[src/rtl/uart_cmd_tx.sv]
// Byte-oriented UART transmitter: 8N1/8E1/8N2/8E2 framing, LSB first, fed by a small
// first-word-fall-through FIFO. Line, busy and tx_done are registered off the FSM state.
module uart_cmd_tx #(
  parameter int unsigned BAUD_DIV  = 434,
  parameter int unsigned STOP_BITS = 1,
  parameter int unsigned PARITY_EN = 0,
  parameter int unsigned FIFO_AW   = 4
) (
  input  logic             clk,
  input  logic             rst,
  input  logic [7:0]       tx_data,
  input  logic             tx_valid,
  output logic             tx_ready,
  output logic             uart_txd,
  output logic             busy,
  output logic             tx_done,
  output logic [FIFO_AW:0] fifo_level
);

  localparam int unsigned Depth = 2 ** FIFO_AW;
  localparam int unsigned CntW  = $clog2(BAUD_DIV);
  localparam int unsigned LvlW  = FIFO_AW + 1;

  typedef enum logic [2:0] {StIdle, StStart, StData, StParity, StStop} state_e;

  state_e             state_q;
  logic [CntW-1:0]    cnt_q;
  logic [2:0]         bit_q;
  logic [7:0]         shift_q;
  logic               par_q;
  logic               txd_q;
  logic               done_q;
  logic               busy_q;
  logic               ready_q;
  logic [7:0]         mem_q [Depth];
  logic [FIFO_AW-1:0] wr_ptr_q;
  logic [FIFO_AW-1:0] rd_ptr_q;
  logic [LvlW-1:0]    level_q;
  logic [LvlW-1:0]    level_d;
  logic [7:0]         rd_data;
  logic               push;
  logic               pop;
  logic               baud_tc;
  logic               stop_last;
  logic               txd_d;

  assign rd_data   = mem_q[rd_ptr_q];
  assign push      = tx_valid && ready_q;
  assign baud_tc   = (cnt_q == CntW'(BAUD_DIV - 1));
  assign stop_last = (state_q == StStop) && baud_tc && (bit_q == 3'(STOP_BITS - 1));
  // Pop in IDLE, or in the last STOP cycle so the next start bit follows with no gap.
  assign pop       = (level_q != '0) && ((state_q == StIdle) || stop_last);

  always_comb begin
    level_d = level_q;
    if (push && !pop) begin
      level_d = level_q + LvlW'(1);
    end else if (!push && pop) begin
      level_d = level_q - LvlW'(1);
    end
  end

  always_comb begin
    txd_d = 1'b1;
    case (state_q)
      StStart:  txd_d = 1'b0;
      StData:   txd_d = shift_q[0];
      StParity: txd_d = par_q;
      default:  txd_d = 1'b1;
    endcase
  end

  always_ff @(posedge clk) begin
    if (push) begin
      mem_q[wr_ptr_q] <= tx_data;
    end
  end

  always_ff @(posedge clk) begin
    if (rst) begin
      wr_ptr_q <= '0;
      rd_ptr_q <= '0;
      level_q  <= '0;
      ready_q  <= 1'b1;
    end else begin
      if (push) begin
        wr_ptr_q <= wr_ptr_q + FIFO_AW'(1);
      end
      if (pop) begin
        rd_ptr_q <= rd_ptr_q + FIFO_AW'(1);
      end
      level_q <= level_d;
      ready_q <= (level_d != LvlW'(Depth));
    end
  end

  always_ff @(posedge clk) begin
    if (rst) begin
      state_q <= StIdle;
      cnt_q   <= '0;
      bit_q   <= '0;
      shift_q <= '0;
      par_q   <= 1'b0;
      txd_q   <= 1'b1;
      done_q  <= 1'b0;
      busy_q  <= 1'b0;
    end else begin
      txd_q  <= txd_d;
      done_q <= stop_last;
      busy_q <= (state_q != StIdle) || (level_q != '0);
      if (state_q != StIdle) begin
        cnt_q <= baud_tc ? '0 : cnt_q + CntW'(1);
      end
      case (state_q)
        StIdle: begin
          if (pop) begin
            shift_q <= rd_data;
            par_q   <= ^rd_data;
            cnt_q   <= '0;
            bit_q   <= '0;
            state_q <= StStart;
          end
        end
        StStart: begin
          if (baud_tc) begin
            bit_q   <= '0;
            state_q <= StData;
          end
        end
        StData: begin
          if (baud_tc) begin
            shift_q <= {1'b0, shift_q[7:1]};
            if (bit_q == 3'd7) begin
              bit_q   <= '0;
              state_q <= (PARITY_EN != 0) ? StParity : StStop;
            end else begin
              bit_q <= bit_q + 3'd1;
            end
          end
        end
        StParity: begin
          if (baud_tc) begin
            bit_q   <= '0;
            state_q <= StStop;
          end
        end
        StStop: begin
          if (baud_tc) begin
            if (stop_last) begin
              bit_q <= '0;
              if (pop) begin
                shift_q <= rd_data;
                par_q   <= ^rd_data;
                state_q <= StStart;
              end else begin
                state_q <= StIdle;
              end
            end else begin
              bit_q <= bit_q + 3'd1;
            end
          end
        end
        default: state_q <= StIdle;
      endcase
    end
  end

  assign tx_ready   = ready_q;
  assign uart_txd   = txd_q;
  assign busy       = busy_q;
  assign tx_done    = done_q;
  assign fifo_level = level_q;

endmodule
[config.mk]
export PLATFORM = asap7
export DESIGN_NAME = uart_cmd_tx
export DESIGN_NICKNAME = d
export VERILOG_FILES = /design/src/rtl/uart_cmd_tx.sv
export SDC_FILE = /design/constraint.sdc
export NUM_CORES = 1
export LEC_CHECK = 0
export ABC_AREA = 1
export BUFFER_PORTS_ARGS = -buffer_cell BUFx2_ASAP7_75t_R
export CAP_MARGIN = 20
export CORE_ASPECT_RATIO = 0.5
export CORE_MARGIN = 1
export CORE_UTILIZATION = 45
export CORNER = TC
export CTS_CLUSTER_SIZE = 10
export DETAILED_ROUTE_END_ITERATION = 7
export SYNTH_ARGS = -nofsm -noshare
export SYNTH_HDL_FRONTEND = slang
export SYNTH_SLANG_ARGS = --single-unit
[constraint.sdc]
# times in ps, capacitances in fF
create_clock -name clk -period 801 [get_ports clk]
set_input_delay 0 -clock clk [delete_from_list [all_inputs] [get_ports clk]]
set_output_delay 0 -clock clk [all_outputs]
set_load 3 [all_outputs]
==> metrics.txt <==
TritonCTS Sinks 173; R2R setup slack 327 ps; Clock power frac 25.3%; vias in the first global route 7335; Comb pwr share 38.1%; diode count 0; Slew @ Worst Pin 204 ps; placed standard-cell area 126 sq um; worst-path fanout max 57; final core utilization 48.6%; Yosys top cell area share 39.5%; Final Max Tran Viols 0; Syn Area/Cell 0.127 sq um; Post-Syn Instances 1006; DIE HEIGHT between 10 and 15 microns; post-cts repair resize count 0; Longest Clk Path Bufs 2; Syn Std Cell Area 128 sq um; CP max stage delay between 100 and 150 ps; Top FF cell, synth DFFHQNx1; Yosys cell types 34; Synth area leaders DFFHQNx1 39%, NOR2x1 11%, AO21x1 11%; asr flop ratio synth 0%; Seq pwr share 36.6%; warnings from Yosys 1; Initial DRC Count about 140; Total GRT Usage roughly 8.6%; P&R area growth vs syn 4.95%; I/O Pins 20; Net Sw Power 0.397 mW; Lkg Pwr between 100 and 150 nW; grt total ovfl 0; Final Cell Area about 130 sq um; hpwl dp 1620 microns; Die X 25.8 microns; f_max 2.11 GHz; worst path cell trace INVx4 > NOR2x1 > OAI21x1 > NAND3x1 > NAND2x1 > NAND2x1 > XOR2x2 > XNOR2x1 > INVx1 > NAND2x1 > AOI21x1; Hold Slack between 8 and 9 ps; cts bufs inserted 17; P_int 0.686 mW; via count ~8200; first-pass GRT wire length 3870 microns; Post-CTS Setup Bufs 0; critical path class reg2reg; Synth Register Bits 173; setup_tns 0 ps; clock slew at reported path FFs 14 ps; Vias/cell 7.50; fin crit period 474 ps; RePlAce Congestion 0.573; status completed; PD cells 8070 mW/mm^2; syn nets 1017; Die Area roughly 360 sq um; Worst path slowest cell DFFHQNx3; Initial Util 46.3%; Top cell by count, worst path NAND2x1; DRC viols 0; Final nets between 1000 and 1500; Finish-stage setup viols 0; DRT Wirelength 2450 microns; antenna viol nets, final 0; Sw Ratio 36.7%; mean routed wirelength per cell 2.23 microns; CTS H-Tree Depth 4; RSZ-0062 raised after global routing no; commonest non-fill, non-tap cells in the layout 171 x DFFHQNx1, 167 x NOR2x1, 165 x AO21x1, 110 x AOI21x1, 85 x NAND2x1; cell taking the most area after synthesis DFFHQNx1; endpoints failing hold 0; Relative slew margins 36.2%; CTS tree done; commonest non-fill, non-tap cell in the layout DFFHQNx1; Required @ worst endpoint 871 ps; core area 276 sq um; Fin Clk Skew 7.61 ps; worst min path class in2reg; Skew-Pair Late Insertion Delay 81 ps; root buffer selected by CTS BUFx8; Cell Rows 43; max_cap viols 0; Crit path max-delay family flip-flops; share of post-route cells with drive strength above 1 14.0%; Seq/Total Area, Yosys 39.5%; worst path buffer plus inverter count 2; CP endpoint kind register; largest net degree at the start of global routing 58; Initial DRT Pass Iterations 4; arrival time at the worst endpoint between 500 and 600 ps; CP startpoint kind register; peak supply drop 2.51 mV; I/O Buffers 19; fin crit share 59.2%; FILL cells 1425
-- state kept, by name (all words and copies together) (netlist names), named ones only --
name	count
mem_q	128
cnt_q	9
par_q	1
state_q	3
tx_ready	1
rd_ptr_q	4
fifo_level	5
busy	1
bit_q	3
wr_ptr_q	4
shift_q	8
uart_txd	1
tx_done	1
-- cell families after synthesis --
kind of cell	share of synthesized area, %
AO/OA/AOI/OAI	26.7
flip-flops	39.5
AND/OR/NAND/NOR	24.4
buffers and inverters	7.56
XOR/XNOR	1.92
-- path summary, 6_finish.rpt --
path | cells past startpoint | start | endpoint
worst min register to register | 2 | shift_q[3] | shift_q[2]
worst max-delay path | 11 | register | par_q
worst max register to register | 11 | register | par_q
worst min-delay path | 4 | tx_data[3] | mem_q[1][3]
-- routing by layer --
metal  track usage (%)  wire [microns]  vias up
M1                   -               -     3269
M2                23.3            1190     4558
M3                14.8            1050      354
M4                2.08             168       29
M5                2.06              35        4
M6                   0               5        0
M7                   0               0        -
-- synthesized netlist by cell type, types with 3 or more instances --
library cell	instances
BUFx3	9
NOR2x1	167
INVx1	63
NAND2x2	3
OA21x2	5
OAI21x1	42
OA211x2	5
AND4x1	3
INVx2	7
BUFx6f	4
OR3x1	5
AND3x1	35
AO21x1	165
NOR2x2	4
NOR3x1	5
BUFx2	54
NAND3x1	8
DFFHQNx1	173
BUFx5	3
XOR2x2	11
NAND2x1	85
AND2x2	24
AOI21x1	110
-- through the flow --
step / power, mW / setup slack, ps / cells
after floorplan: 0.783 / 473 / 1006
after global placement: 0.814 / 334 / 1040
after detailed placement: 0.814 / 332 / 1040
after CTS: 1.09 / 333 / 1095
after global routing: 1.12 / 307 / 1095
final: 1.08 / 327 / 1095
-- cell type report --
class                           count  area [sq um]  share of cell area (%)
Clock buffer                       28          6.55                    4.88
Multi-Input combinational cell    688          67.7                    50.5
Clock inverter                      4         0.321                   0.239
Tap cell                           86          2.51                    1.87
Inverter                           71          3.25                    2.42
Timing Repair Buffer               45          3.32                    2.48
Sequential cell                   173          50.5                    37.6
-- power groups by stage --
stage               Clock [mW]  Combinational, mW  Sequential (mW)
global placement             0              0.410            0.404
floorplan                    0              0.395            0.389
global route             0.285              0.436            0.399
detailed placement           0              0.411            0.403
finish                   0.274              0.413            0.396
CTS                      0.277              0.414            0.396
-- worst min-delay path, cell delays in order --
cell and delay, ps:
BUFx2 15, BUFx2 17, BUFx2 36, AO21x1 31
-- timing repair --
action	in CTS	in global routing
setup endpoints to repair	0	0
hold endpoints to repair	142	0
hold buffers	23	0
(Power assumes the default switching activity.)
